$ cat src/rtl/if_fetch_unit.sv
// ---------------------------------------------------------------------------
// if_fetch_unit
// Instruction-fetch stage sitting in front of the IF/ID pipeline register.
// Owns the fetch PC, issues in-order requests on a req/gnt/rvalid IMEM port,
// buffers returned words together with their PCs in a small FIFO and presents
// the FIFO head to decode. A REDIRECT from EX squashes everything in flight.
//
// Ports
//   CLK, RST            clock (rising edge), asynchronous active-high reset
//   IMEM_REQ/IMEM_ADDR  fetch request and word-aligned address, held until GNT
//   IMEM_GNT            request accepted this cycle
//   IMEM_RVALID/RDATA   in-order read response
//   REDIRECT/_PC        control-flow redirect pulse and target (bits [1:0] ignored)
//   stall_FD            IF/ID hold, head entry is not consumed
//   IF_VALID            head entry valid
//   PC_IF/IDATA_IF/PC4_IF  head PC, instruction and PC+4 (all zero when invalid)
// ---------------------------------------------------------------------------
module if_fetch_unit #(
    parameter logic [31:0] RESET_PC   = 32'h0000_0000,
    parameter int          FIFO_DEPTH = 4
) (
    input  logic        CLK,
    input  logic        RST,
    output logic        IMEM_REQ,
    output logic [31:0] IMEM_ADDR,
    input  logic        IMEM_GNT,
    input  logic        IMEM_RVALID,
    input  logic [31:0] IMEM_RDATA,
    input  logic        REDIRECT,
    input  logic [31:0] REDIRECT_PC,
    input  logic        stall_FD,
    output logic        IF_VALID,
    output logic [31:0] PC_IF,
    output logic [31:0] IDATA_IF,
    output logic [31:0] PC4_IF
);

    localparam int PTR_W = (FIFO_DEPTH > 1) ? $clog2(FIFO_DEPTH) : 1;
    localparam int CNT_W = PTR_W + 1;
    localparam logic [CNT_W:0] DEPTH_W = (CNT_W + 1)'(FIFO_DEPTH);

    logic [31:0]      fetch_pc_q, fetch_pc_d;
    logic [31:0]      resp_pc_q, resp_pc_d;
    logic [31:0]      addr_q, addr_d;
    logic             req_q, req_d;
    logic             stale_q, stale_d;
    logic [CNT_W-1:0] outstanding_q, outstanding_d;
    logic [CNT_W-1:0] drop_cnt_q, drop_cnt_d;
    logic [CNT_W-1:0] count_q, count_d;
    logic [PTR_W-1:0] rd_ptr_q, rd_ptr_d;
    logic [PTR_W-1:0] wr_ptr_q, wr_ptr_d;
    logic [31:0]      fifo_pc_q   [FIFO_DEPTH];
    logic [31:0]      fifo_pc_d   [FIFO_DEPTH];
    logic [31:0]      fifo_data_q [FIFO_DEPTH];
    logic [31:0]      fifo_data_d [FIFO_DEPTH];
    logic [FIFO_DEPTH-1:0] wr_en;

    logic        issue, rsp, drop_now, push, pop, if_valid, held;
    logic [31:0] redirect_tgt;
    logic [CNT_W:0] inflight_sum;
    logic        unused_low_bits;

    assign redirect_tgt    = {REDIRECT_PC[31:2], 2'b00};
    assign unused_low_bits = ^REDIRECT_PC[1:0];

    assign issue    = req_q & IMEM_GNT;
    // A response with nothing outstanding is a protocol error; ignoring it
    // also swallows stale responses that straddle a reset.
    assign rsp      = IMEM_RVALID & (outstanding_q != '0);
    assign drop_now = rsp & ((drop_cnt_q != '0) | REDIRECT);
    assign push     = rsp & ~drop_now;
    assign if_valid = (count_q != '0);
    assign pop      = if_valid & ~stall_FD & ~REDIRECT;
    // Request pending and not yet accepted: REQ/ADDR must not move.
    assign held     = req_q & ~IMEM_GNT;

    generate
        for (genvar gi = 0; gi < FIFO_DEPTH; gi++) begin : g_wr_en
            assign wr_en[gi] = push & (wr_ptr_q == PTR_W'(gi));
        end
    endgenerate

    always_comb begin
        outstanding_d = outstanding_q + CNT_W'(issue) - CNT_W'(rsp);

        if (REDIRECT) begin
            count_d  = '0;
            rd_ptr_d = '0;
            wr_ptr_d = '0;
        end else begin
            count_d  = count_q + CNT_W'(push) - CNT_W'(pop);
            rd_ptr_d = rd_ptr_q + PTR_W'(pop);
            wr_ptr_d = wr_ptr_q + PTR_W'(push);
        end

        // Everything still owed by IMEM after this cycle belongs to the old
        // path. A request granted later that was pending at the redirect is
        // also old-path, hence the stale flag adding one more drop.
        if (REDIRECT) begin
            drop_cnt_d = outstanding_d;
            stale_d    = held;
            fetch_pc_d = redirect_tgt;
            resp_pc_d  = redirect_tgt;
        end else begin
            drop_cnt_d = drop_cnt_q
                       - CNT_W'(rsp & (drop_cnt_q != '0))
                       + CNT_W'(issue & stale_q);
            stale_d    = stale_q & ~issue;
            fetch_pc_d = (issue & ~stale_q) ? fetch_pc_q + 32'd4 : fetch_pc_q;
            resp_pc_d  = push ? resp_pc_q + 32'd4 : resp_pc_q;
        end

        // Credit counts both words in flight and words buffered, so every
        // response is guaranteed a FIFO slot.
        inflight_sum = {1'b0, outstanding_d} + {1'b0, count_d};
        req_d        = held | (inflight_sum < DEPTH_W);
        addr_d       = held ? addr_q : fetch_pc_d;

        for (int i = 0; i < FIFO_DEPTH; i++) begin
            fifo_pc_d[i]   = wr_en[i] ? resp_pc_q  : fifo_pc_q[i];
            fifo_data_d[i] = wr_en[i] ? IMEM_RDATA : fifo_data_q[i];
        end
    end

    always_ff @(posedge CLK or posedge RST) begin
        if (RST) begin
            fetch_pc_q    <= RESET_PC;
            resp_pc_q     <= RESET_PC;
            addr_q        <= RESET_PC;
            req_q         <= 1'b0;
            stale_q       <= 1'b0;
            outstanding_q <= '0;
            drop_cnt_q    <= '0;
            count_q       <= '0;
            rd_ptr_q      <= '0;
            wr_ptr_q      <= '0;
            for (int i = 0; i < FIFO_DEPTH; i++) begin
                fifo_pc_q[i]   <= '0;
                fifo_data_q[i] <= '0;
            end
        end else begin
            fetch_pc_q    <= fetch_pc_d;
            resp_pc_q     <= resp_pc_d;
            addr_q        <= addr_d;
            req_q         <= req_d;
            stale_q       <= stale_d;
            outstanding_q <= outstanding_d;
            drop_cnt_q    <= drop_cnt_d;
            count_q       <= count_d;
            rd_ptr_q      <= rd_ptr_d;
            wr_ptr_q      <= wr_ptr_d;
            for (int i = 0; i < FIFO_DEPTH; i++) begin
                fifo_pc_q[i]   <= fifo_pc_d[i];
                fifo_data_q[i] <= fifo_data_d[i];
            end
        end
    end

    assign IMEM_REQ  = req_q;
    assign IMEM_ADDR = addr_q;
    assign IF_VALID  = if_valid;
    assign PC_IF     = if_valid ? fifo_pc_q[rd_ptr_q]           : 32'd0;
    assign IDATA_IF  = if_valid ? fifo_data_q[rd_ptr_q]         : 32'd0;
    assign PC4_IF    = if_valid ? fifo_pc_q[rd_ptr_q] + 32'd4   : 32'd0;

endmodule

$ cat config.mk
export PLATFORM = ihp-sg13g2
export DESIGN_NAME = if_fetch_unit
export DESIGN_NICKNAME = d
export VERILOG_FILES = /design/src/rtl/if_fetch_unit.sv
export SDC_FILE = /design/constraint.sdc
export NUM_CORES = 1
export LEC_CHECK = 0
export ABC_AREA = 1
export BUFFER_PORTS_ARGS = -buffer_cell sg13g2_buf_2
export CAP_MARGIN = 20
export CORE_ASPECT_RATIO = 1.5
export CORE_UTILIZATION = 34
export DETAILED_ROUTE_END_ITERATION = 8
export HOLD_SLACK_MARGIN = 0.1
export PLACE_DENSITY = 0.57
export SETUP_SLACK_MARGIN = 0.15
export SLEW_MARGIN = 20
export SYNTH_ARGS = -nofsm -noshare
export SYNTH_HDL_FRONTEND = slang
export SYNTH_SLANG_ARGS = --single-unit
$ cat constraint.sdc
create_clock -name CLK -period 8.8 [get_ports CLK]
set_clock_uncertainty 0.15 [all_clocks]
set_input_delay 1.76 -clock CLK [delete_from_list [all_inputs] [get_ports CLK]]
set_output_delay 1.76 -clock CLK [all_outputs]
set_load 0.01 [all_outputs]
; Word level (Yosys, flattened, before mapping)
; Index checks and enable logic that the tools add are counted.
; W data, S select, Z words.
[word_totals]
ff_bits = 367
input_bits = 70
wordCells = 82
[op_classes]
addsub = 12
magnitude_cmp = 2
eq_ne = 3
muxes = 18
bitwise_logic = 24
reduce_logical = 5
[ops]
columns = operator, n
row1 = $mux W32, 11
row2 = $bmux W32 S2, 2
row3 = $add A32 B3 Y32 const B, 3
row4 = $and A1 B1 Y1, 15
row5 = $add A3 B1 Y3, 3
row6 = $reduce_bool A3 Y1, 3
row7 = $sub A3 B1 Y3, 3
row8 = $mux W3, 2
row9 = $not A1 Y1, 6
row10 = $add A2 B1 Y2, 2
row11 = $add A3 B3 Y4, 1
row12 = $eq A2 B2 Y1 const B, 2
row13 = $lt A4 B3 Y1 const B, 1
row14 = $mux W2, 2
row15 = $ge A3 B3 Y1 const B, 1
row16 = $not A2 Y3, 1
row17 = $eq A2 B1 Y1 const B, 1
row18 = $logic_not A2 Y1, 1
row19 = $or A1 B1 Y1, 2
row20 = $reduce_bool A2 Y1, 1
row21 = $mux W1, 1

; Depth between registers and ports, before layout
; Gate-level depths: netlist of the first run.
[logic_depth]
depth_word = 11
depth_mapped = 22
mapped_depth_nobuf = 20

; Worst setup path before layout of the first run
; Ideal clock, no wire load.
[synth_path]
kind = reg-to-output
start = register rd_ptr_q[0]
end = output port PC4_IF[31]
arrival_time_ps = 2306
setup_slack_ps = 4584
path_stages_with_launch = 21
n_path_buf = 4
path_cell_list = dfrbpq_1 > buf_16 > buf_8 > nand2_1 > nand3_1 > and2_1 > buf_1 > nand4_1 > nor3_2 > nand4_1 > nor3_2 > nand4_1 > nor3_2 > nand4_1 > nor3_2 > buf_8 > nand4_1 > inv_2 > nand2_2 > nand2_1 > nand2_2
[synth_via]
elab_chain_cells = 6
[synth_rtl]
columns = element, line
row1 = from (decl), 50  ; logic [PTR_W-1:0] rd_ptr_q, rd_ptr_d;
row2 = from (signal assigned), 150  ; rd_ptr_q <= rd_ptr_d;
row3 = $not A2 Y3 (not written as such), 164  ; assign PC4_IF = if_valid ? fifo_pc_q[rd_ptr_q] + 32'd4 : 32'd0;
row4 = $bmux W32 S2, 164
row5 = $mux W32 (not written as such) (2 in series), 164
row6 = $add A32 B3 Y32, 164
row7 = $mux W32, 164
row8 = to (decl), 35  ; output logic [31:0] PC4_IF
; No other way between the ends. The select of a mux whose other input is x is not followed.

; Final worst setup path of the first run
; Same ends and word-level chain as after synthesis.

==> results of run 1 <==
critical path, cell delays in order (launching register included):
cell and delay [ns]:
dfrbpq_1 0.23, buf_1 0.21, buf_1 0.23, buf_1 0.23
nand2_1 0.09, nand3_1 0.07, nand2_2 0.08, nor2_2 0.10
nand4_1 0.20, nor3_2 0.26, nand4_1 0.25, nor3_2 0.25
nand4_1 0.26, nor3_2 0.28, nand4_1 0.22, nor3_2 0.24
nand4_1 0.19, inv_2 0.07, nand2_2 0.05, nand2_1 0.05
nand2_2 0.04, buf_2 0.08
synth_stat cells (8+ instances only):
cell	instances	area [sq um]
nand2b_1	81	735
o21ai_1	359	3260
nand2_2	9	98.0
nand4_1	12	131
nor3_2	10	163
buf_1	145	1050
a21oi_1	121	1100
nor2_2	8	87.1
nand2_1	430	3120
xnor2_1	20	290
nor2b_1	15	136
nand3_1	114	1030
mux2_1	30	544
a21o_1	14	178
a22oi_1	19	206
nor3_1	32	290
dfrbpq_1	357	17500
nor2_1	73	530
inv_1	191	1040
and2_1	8	72.6
how the worst max path moves through the flow:
stage	start	to	slack [ns]	cells after the start
floorplan	RST	IMEM_ADDR[0]	0.67	1
global placement	rd_ptr_q[0]	PC4_IF[30]	3.20	20
detailed placement	rd_ptr_q[0]	PC4_IF[31]	3.14	21
CTS	rd_ptr_q[0]	PC4_IF[31]	2.78	21
global route	rd_ptr_q[0]	PC4_IF[31]	2.28	20
finish	rd_ptr_q[0]	PC4_IF[31]	2.91	21
layer usage:
layer | up-vias | track usage (%) | part of all wire (%) | wire length [microns]
Metal5 | - | 0 | 0 | 0
Metal1 | 7733 | - | - | -
Metal3 | 215 | 12.3 | 46 | 31100
Metal2 | 6910 | 17.7 | 52 | 34800
Metal4 | 0 | 0 | 2.0 | 1350
placed cells by master, fill, tap and decap left out, types with 30 or more instances in the layout:
| cell type | n |
|---|---|
| buf_1 | 233 |
| nand2b_1 | 81 |
| inv_1 | 191 |
| buf_16 | 57 |
| nand3_1 | 114 |
| nor3_1 | 32 |
| dfrbpq_1 | 357 |
| nand2_1 | 430 |
| nor2_1 | 73 |
| o21ai_1 | 359 |
| buf_2 | 193 |
| mux2_1 | 30 |
| a21oi_1 | 121 |
power breakdown:
group	switching [mW]	internal, mW
clock	0.495	0.949
combinational	0.602	0.387
sequential	0.0901	2.56
cell families after synthesis:
group	after synthesis	synth area share [%]
xor+xnor	27	1.22
simple gates	802	20.3
other cells	1	0.0226
mux	30	1.70
buf+inv	353	7.37
flops	357	54.5
compound gates	514	14.8
flip-flops by register name, indices dropped and copies added, names as in the netlist:
register and cells:
IMEM_ADDR 32, IMEM_REQ 1, count_q 3, drop_cnt_q 3, fetch_pc_q 32, fifo_data_q 128
fifo_pc_q 120, outstanding_q 3, rd_ptr_q 2, resp_pc_q 30, stale_q 1, wr_ptr_q 2
area by class of cell:
class	instances	area (sq um)	share of cell area, %
Timing Repair Buffer	426	3440	9.34
Inverter	195	1080	2.93
Sequential cell	357	17500	47.4
Tie cell	4	29.0	0.0788
Multi-Input combinational cell	1373	12200	33.1
Clock buffer	58	2610	7.08
==> run_results.csv, run 1 <==
group,metric,value,unit
floorplanning,initial_core_util,34.3,%
cts,numCtsBuffers,54,
floorplanning,dieArea,0.117,sq mm
worst_setup_path,cp-start-kind,"register",
cts,postCtsSetupBuffers,0,
cts,tritoncts,"built",
worst_setup_path,r2r_end,"fifo_data_q[71]",
floorplanning,rows,99,
pwr,ir_drop,0.00266,V
route,drt_iter0_markers,690,
sta,hold_violations,0,
job,maxCapViolations,0,
worst_setup_path,r2r_cells,16,
synthesis,synth.distinct_cells,32,
cts,htree_num_levels,3,
synthesis,synth_seq_cells,357,
synthesis,netlist_area,0.0321,sq mm
pwr,p_leak,3730,nW
cts,clk_path_buf_depth,3,
global_route,grt_pass1_vias,15400,
place,dp_slack,3.14,ns
route,ant_nets,0,
hold_path,min_delay_worst_endpoint,"fetch_pc_q[1]",
synthesis,ys_seq_area_share,54.5,%
sta,finalSetupTns,0,ns
final_layout,fillCellCount,5907,
route,routed_wl,67.3,mm
worst_setup_path,reg2reg_from,"outstanding_q[1]",
final_layout,post-route-util,39.4,%
sta,finalMaxSlewViolations,0,
floorplanning,io_pins,200,
sta,fin_ws,2.91,ns
sta,whs,0.121,ns
worst_setup_path,r2r_slack,5.31,ns
global_route,grt_pass1_wl,104,mm
worst_setup_path,worstSetupPathType,"register to output port",
worst_setup_path,critPathRequiredTime,6.89,ns
cts,cts.sinks,357,
final_layout,final_area,0.0369,sq mm
sta,setup_violations,0,
cts,clk_pin_slew,0.03,ns
final_layout,drive_above_1_share,11.7,%
global_route,grt-ovfl-total,0,
synthesis,netlist_instances,2084,
hold_path,holdCritPathClass,"register to register",
route,drcViolationCount,0,
sta,clock.fmax,0.170,GHz
place,place_area,0.0343,sq mm
floorplanning,core,0.0936,sq mm
route,viasPerCell,6.16,
final_layout,area_growth,14.9,%
place,place.gp.congestion,0.503,
sta,tightest_slew,0.632,ns
floorplanning,die_x,286,microns
synthesis,synth_flop_cell,"dfrbpq_1",
place,portBuffers,193,
sta,fin_crit_sh,66.9,%
hold_path,holdPathStages,1,
final_layout,final_nets,2481,
floorplanning,die_height,411,microns
hold_path,min_from,"fetch_pc_q[1]",
final_layout,insertedDiodeCount,0,
sta,drv_fanout,0,
place,dp_hpwl,52.1,mm
floorplanning,taps,0,
worst_setup_path,crit_fanout,8,
synthesis,syn_avg_cell_area,15.4,sq um
synthesis,yosysWarnings,1,
global_route,grt_max_degree,9,
global_route,antenna_found_initial,0,
worst_setup_path,endpoint_kind,"output port",
route,vias,14900,
sta,period_minus_slack,5.89,ns
sta,grt_setup_unrepaired,"no",
worst_setup_path,arrival,3.98,ns
final_layout,stdcell_count,2413,
pwr,pwr_density_cell,138,mW/mm^2
cts,clk_root_buffer_cell,"buf_16",
place,dp_cells,2355,
run_status,status,"complete, no violations",
global_route,grt_util_all_layers,7.41,%
cts,clk_latency,0.29,ns
sta,slew_headroom,74.8,%
pwr,power,5.09,mW
cts,cts_resized,0,
route,wire_per_inst,27.9,microns
cts,cts_hold_buf,0,
route,first_pass_iters,5,
(Power assumes the default switching activity.)
==> run 2, diff against run 1 <==
--- a/config.mk
+++ b/config.mk
@@ -12,7 +12,7 @@
 export CORE_UTILIZATION = 34
 export DETAILED_ROUTE_END_ITERATION = 8
 export HOLD_SLACK_MARGIN = 0.1
-export PLACE_DENSITY = 0.57
+export PLACE_DENSITY = 0.59
 export SETUP_SLACK_MARGIN = 0.15
 export SLEW_MARGIN = 20
 export SYNTH_ARGS = -nofsm -noshare
==> constraint.sdc (replaced) <==
create_clock -name CLK -period 5.4 [get_ports CLK]
set_clock_uncertainty 0.15 [all_clocks]
set_input_delay 1.08 -clock CLK [delete_from_list [all_inputs] [get_ports CLK]]
set_output_delay 1.08 -clock CLK [all_outputs]
set_load 0.01 [all_outputs]
==> run 2 against run 1 <==
Against the previous run:
- global-route usage is essentially flat
- critical path depth grew 1
- final cell count grew 0.12%
- wire length grew 1.3%
- sequential cell count is the same
- non-clock buffer count grew 3
- register-to-register slack lost 3.3 ns
- via count grew 0.56%
- critical path type unchanged
- largest power group unchanged
==> run_results.csv, run 2 (synthesis results as in run 1) <==
group,metric,value,unit
run_status,status,"complete, no violations",
worst_setup_path,worstSetupPathType,"register to output port",
worst_setup_path,arrival,3.55,ns
final_layout,top_register,"fifo_data_q",
global_route,grt-ovfl-total,0,
floorplanning,initial_core_util,34.3,%
hold_path,holdPathStages,1,
sta,fin_crit_sh,88.5,%
pwr,pwr_density_cell,225,mW/mm^2
sta,drv_fanout,0,
place,place.gp.congestion,0.499,
final_layout,area_growth,15.1,%
job,maxCapViolations,0,
global_route,grt_util_all_layers,7.41,%
route,viasPerCell,6.18,
worst_setup_path,critPathRequiredTime,4.17,ns
cts,cts_resized,0,
final_layout,final_common_cell,"nand2_1",
sta,finalMaxSlewViolations,0,
global_route,grt_pass1_wl,104,mm
final_layout,final_cell_mix,"430 x nand2_1, 359 x o21ai_1, 357 x dfrbpq_1",
worst_setup_path,cp-start-kind,"register",
final_layout,multi_input_area,0.0122,sq mm
final_layout,largest_reg_flops,128,
sta,finalSetupTns,0,ns
sta,period_minus_slack,4.78,ns
sta,tightest_slew,0.539,ns
cts,clk_pin_slew,0.03,ns
floorplanning,core,0.0936,sq mm
pwr,p_leak,3730,nW
floorplanning,dieArea,0.117,sq mm
pwr,ir_drop,0.00545,V
floorplanning,rows,99,
floorplanning,io_pins,200,
floorplanning,taps,0,
place,portBuffers,193,
hold_path,holdCritPathClass,"register to register",
route,vias,14900,
final_layout,regArea,0.0175,sq mm
route,drt_iter0_markers,734,
cts,htree_num_levels,3,
final_layout,insertedDiodeCount,0,
worst_setup_path,r2r_cells,16,
sta,slew_headroom,78.5,%
sta,clock.fmax,0.209,GHz
place,place_area,0.0343,sq mm
worst_setup_path,endpoint_kind,"output port",
final_layout,reg_top3,"fifo_data_q: 128 flops, fifo_pc_q: 120 flops",
final_layout,fillCellCount,5877,
floorplanning,die_x,286,microns
global_route,antenna_found_initial,0,
final_layout,final_nets,2484,
cts,clk_latency,0.28,ns
global_route,grt_max_degree,9,
cts,tritoncts,"built",
sta,setup_violations,0,
route,drcViolationCount,0,
cts,numCtsBuffers,54,
place,dp_hpwl,53.3,mm
worst_setup_path,crit_fanout,8,
sta,hold_violations,0,
cts,clk_path_buf_depth,3,
final_layout,drive_above_1_share,12.0,%
route,wire_per_inst,28.2,microns
floorplanning,die_height,411,microns
cts,cts.sinks,357,
route,routed_wl,68.2,mm
route,ant_nets,0,
route,first_pass_iters,4,
sta,grt_setup_unrepaired,"no",
cts,clk_root_buffer_cell,"buf_16",
final_layout,final_area,0.0369,sq mm
sta,whs,0.123,ns
global_route,grt_pass1_vias,15200,
==> run 2: changes by cell type in the layout (fill, tap and decap cells not counted), sizes merged <==
cell  change
buf       +3
==> run 2: worst max-delay path, cell delays in order (launching register included) <==
cell      delay [ns]
dfrbpq_1        0.29
buf_1           0.23
nand2_1         0.09
nand3_1         0.06
nand2_2         0.09
nor2_2          0.10
nand4_1         0.21
nor3_2          0.16
buf_8           0.11
nand4_1         0.10
buf_2           0.11
nor3_2          0.21
nand4_1         0.25
nor3_2          0.17
buf_8           0.12
nand4_1         0.14
nor3_2          0.22
nand4_1         0.19
inv_2           0.10
nand2_2         0.10
nand2_1         0.06
nand2_2         0.06
buf_2           0.09
==> run 2: what timing repair did <==
item,CTS,global route
hold buffers,0,0
setup buffers,0,4
endpoints found under the setup margin,0,3
==> run 2: metal layers <==
layer	track usage (%)	wire length [microns]	vias up
Metal2	17.8	35400	6974
Metal1	-	-	7753
Metal4	0.0357	1190	0
Metal5	0	0	-
Metal3	12.3	31600	214
==> run 2: final timing paths <==
| check | start | endpoint | slack [ns] |
|---|---|---|---|
| worst min-delay path | fetch_pc_q[0] | fetch_pc_q[0] | 0.12 |
| worst max register to register | resp_pc_q[2] | resp_pc_q[31] | 2.02 |
| min in group asynchronous | RST | fifo_pc_q[111] | 1.12 |
| worst max-delay path | rd_ptr_q[0] | PC4_IF[31] | 0.62 |
| max in group asynchronous | RST | fifo_data_q[73] | 2.93 |
| worst min register to register | fetch_pc_q[0] | fetch_pc_q[0] | 0.12 |
==> run 2: where the power goes <==
group | total (mW) | internal [mW] | switching, mW
clock network | 2.35 | 1.55 | 0.801
logic | 1.63 | 0.630 | 0.999
registers | 4.33 | 4.18 | 0.151
total | 8.31 | 6.35 | 1.95
==> run 2: layout make-up <==
type                            count  share of cell area, %
Clock buffer                       58                   7.07
Sequential cell                   357                   47.4
Timing Repair Buffer              429                   9.49
Inverter                          195                   2.93
Multi-Input combinational cell   1373                   33.1
Tie cell                            4                 0.0786
==> run 2: through the flow <==
step	setup WS (ns)	instances	util, %	power [mW]
finish	0.620	2416	39.5	8.31
global route	0.169	2416	39.5	8.68
CTS	0.318	2412	39.4	8.37
detailed placement	0.657	2354	36.6	6.01
global placement	0.714	2354	36.6	5.97
floorplan	0.931	2087	-	5.38
==> run 3, diff against run 2 <==
--- a/config.mk
+++ b/config.mk
@@ -13,6 +13,7 @@
 export DETAILED_ROUTE_END_ITERATION = 8
 export HOLD_SLACK_MARGIN = 0.1
 export PLACE_DENSITY = 0.59
+export REMOVE_ABC_BUFFERS = 1
 export SETUP_SLACK_MARGIN = 0.15
 export SLEW_MARGIN = 20
 export SYNTH_ARGS = -nofsm -noshare
==> run 3 against run 2 <==
Against the previous run:
- clock-buffer cell count did not move
- critical path type unchanged
- global-route usage fell by 0.060 points
- register-to-register slack got worse by 0.09 ns
- combinational power barely moved
- sequential cell count did not move
- die area did not move
- final cell count rose by 0.41%
- non-clock buffer count rose by 10
- first-iteration DRC count rose by 8.4%
==> run_results.csv, run 3 (synthesis results as in run 1) <==
group,metric,value,unit
run_status,status,"complete, no violations",
worst_setup_path,critPathBufInv,7,
cts,clk_latency,0.28,ns
final_layout,final_nets,2494,
pwr,p_leak,3720,nW
hold_path,min_from,"fetch_pc_q[0]",
place,place_area,0.0343,sq mm
worst_setup_path,slowest_stage,"nand4_1",
cts,clk_path_buf_depth,3,
worst_setup_path,reg2reg_from,"resp_pc_q[2]",
sta,clock.fmax,0.207,GHz
route,vias,14900,
route,routed_wl,67.4,mm
floorplanning,io_pins,200,
floorplanning,taps,0,
route,ant_nets,0,
final_layout,drive_above_1_share,11.9,%
hold_path,holdCritPathClass,"register to register",
floorplanning,core,0.0936,sq mm
cts,postCtsSetupBuffers,0,
cts,numCtsBuffers,54,
floorplanning,rows,99,
sta,drv_fanout,0,
route,drt_iter0_markers,796,
global_route,grt_pass1_vias,15300,
worst_setup_path,endpoint_kind,"output port",
cts,tritoncts,"built",
route,viasPerCell,6.16,
global_route,antenna_found_initial,0,
sta,setup_violations,0,
global_route,grt_max_degree,9,
place,portBuffers,193,
worst_setup_path,critPathRequiredTime,4.17,ns
route,first_pass_iters,5,
sta,hold_violations,0,
pwr,pwr_density_cell,224,mW/mm^2
place,dp_hpwl,52.4,mm
final_layout,insertedDiodeCount,0,
final_layout,largest_reg_flops,128,
worst_setup_path,max_stage_delay,0.26,ns
final_layout,final_common_cell,"nand2_1",
sta,fin_crit_sh,89.4,%
global_route,grt_util_all_layers,7.35,%
worst_setup_path,cpMostUsedCell,"nand4_1",
final_layout,final_area,0.0370,sq mm
pwr,ir_drop,0.00498,V
worst_setup_path,crit_start,"rd_ptr_q[0]",
floorplanning,initial_core_util,34.3,%
sta,finalSetupTns,0,ns
final_layout,area_growth,15.3,%
place,place.gp.congestion,0.496,
sta,finalMaxSlewViolations,0,
route,wire_per_inst,27.8,microns
worst_setup_path,cp-start-kind,"register",
sta,tightest_slew,0.623,ns
cts,htree_num_levels,3,
final_layout,fillCellCount,5935,
final_layout,reg_top3,"fifo_data_q: 128 flops, fifo_pc_q: 120 flops",
cts,cts_resized,0,
final_layout,top_register,"fifo_data_q",
global_route,grt_pass1_wl,104,mm
cts,cts.sinks,357,
global_route,grt-ovfl-total,0,
worst_setup_path,critical_path.top_delay_family,"simple AND/OR/NAND/NOR gates",
sta,period_minus_slack,4.83,ns
cts,clk_root_buffer_cell,"buf_16",
sta,grt_setup_unrepaired,"no",
floorplanning,dieArea,0.117,sq mm
final_layout,final_cell_mix,"430 x nand2_1, 359 x o21ai_1, 357 x dfrbpq_1",
worst_setup_path,r2r_slack,1.93,ns
worst_setup_path,worstSetupPathType,"register to output port",
floorplanning,die_x,286,microns
sta,slew_headroom,75.2,%
cts,clk_pin_slew,0.02,ns
worst_setup_path,arrival,3.60,ns
job,maxCapViolations,0,
worst_setup_path,path_cells,"buf_1 -> inv_8 -> buf_1 -> nand2_1 -> nand3_1 -> nand2_2 -> nor2_2 -> nand4_1 -> nor3_2 -> nand4_1 -> nor3_2 -> nand4_1 -> buf_4 -> nor3_2 -> nand4_1 -> nor3_2 -> buf_8 -> nand4_1 -> inv_2 -> nand3_1 -> nand2_2 -> buf_2",
cts,cts_hold_buf,0,
worst_setup_path,crit_fanout,8,
route,drcViolationCount,0,
floorplanning,die_height,411,microns
==> run 3: layer usage <==
metal	vias to the layer above	track usage, %	routed length, microns
Metal5	-	0	22
Metal4	5	0.107	1450
Metal3	253	11.5	29200
Metal2	6910	18.4	36800
Metal1	7776	-	-
==> run 3: path summary, 6_finish.rpt <==
| kind | to | depth (start not counted) |
|---|---|---|
| min in group asynchronous | fetch_pc_q[15] | 3 |
| setup / recovery | PC4_IF[31] | 22 |
| setup reg to reg | resp_pc_q[31] | 16 |
| max in group asynchronous | fifo_data_q[14] | 7 |
| hold / removal | fetch_pc_q[0] | 1 |
| hold reg to reg | fetch_pc_q[0] | 1 |
==> run 3: power breakdown <==
part / switching [mW] / total (mW) / internal, mW
clock: 0.800 / 2.35 / 1.55
sequential: 0.150 / 4.33 / 4.18
combinational: 0.976 / 1.61 / 0.632
==> run 3: area by class of cell <==
cell class | count | area, sq um | area share (%)
Multi-Input combinational cell | 1373 | 12200 | 33.0
Tie cell | 4 | 29.0 | 0.0785
Timing Repair Buffer | 439 | 3570 | 9.66
Clock buffer | 58 | 2610 | 7.05
Sequential cell | 357 | 17500 | 47.3
Inverter | 195 | 1080 | 2.92
==> run 3: metrics by stage <==
stage               power [mW]  setup WS (ns)  hold slack, ns  utilization (%)  cells
finish                    8.28          0.574           0.123             39.5   2426
global route              8.64          0.154           0.135             39.5   2426
CTS                       8.34          0.271           0.125             39.5   2422
detailed placement        5.99          0.604           0.119             36.7   2364
global placement          5.95          0.669           0.114             36.7   2364
floorplan                 5.40          -2.05           0.102                -   1929
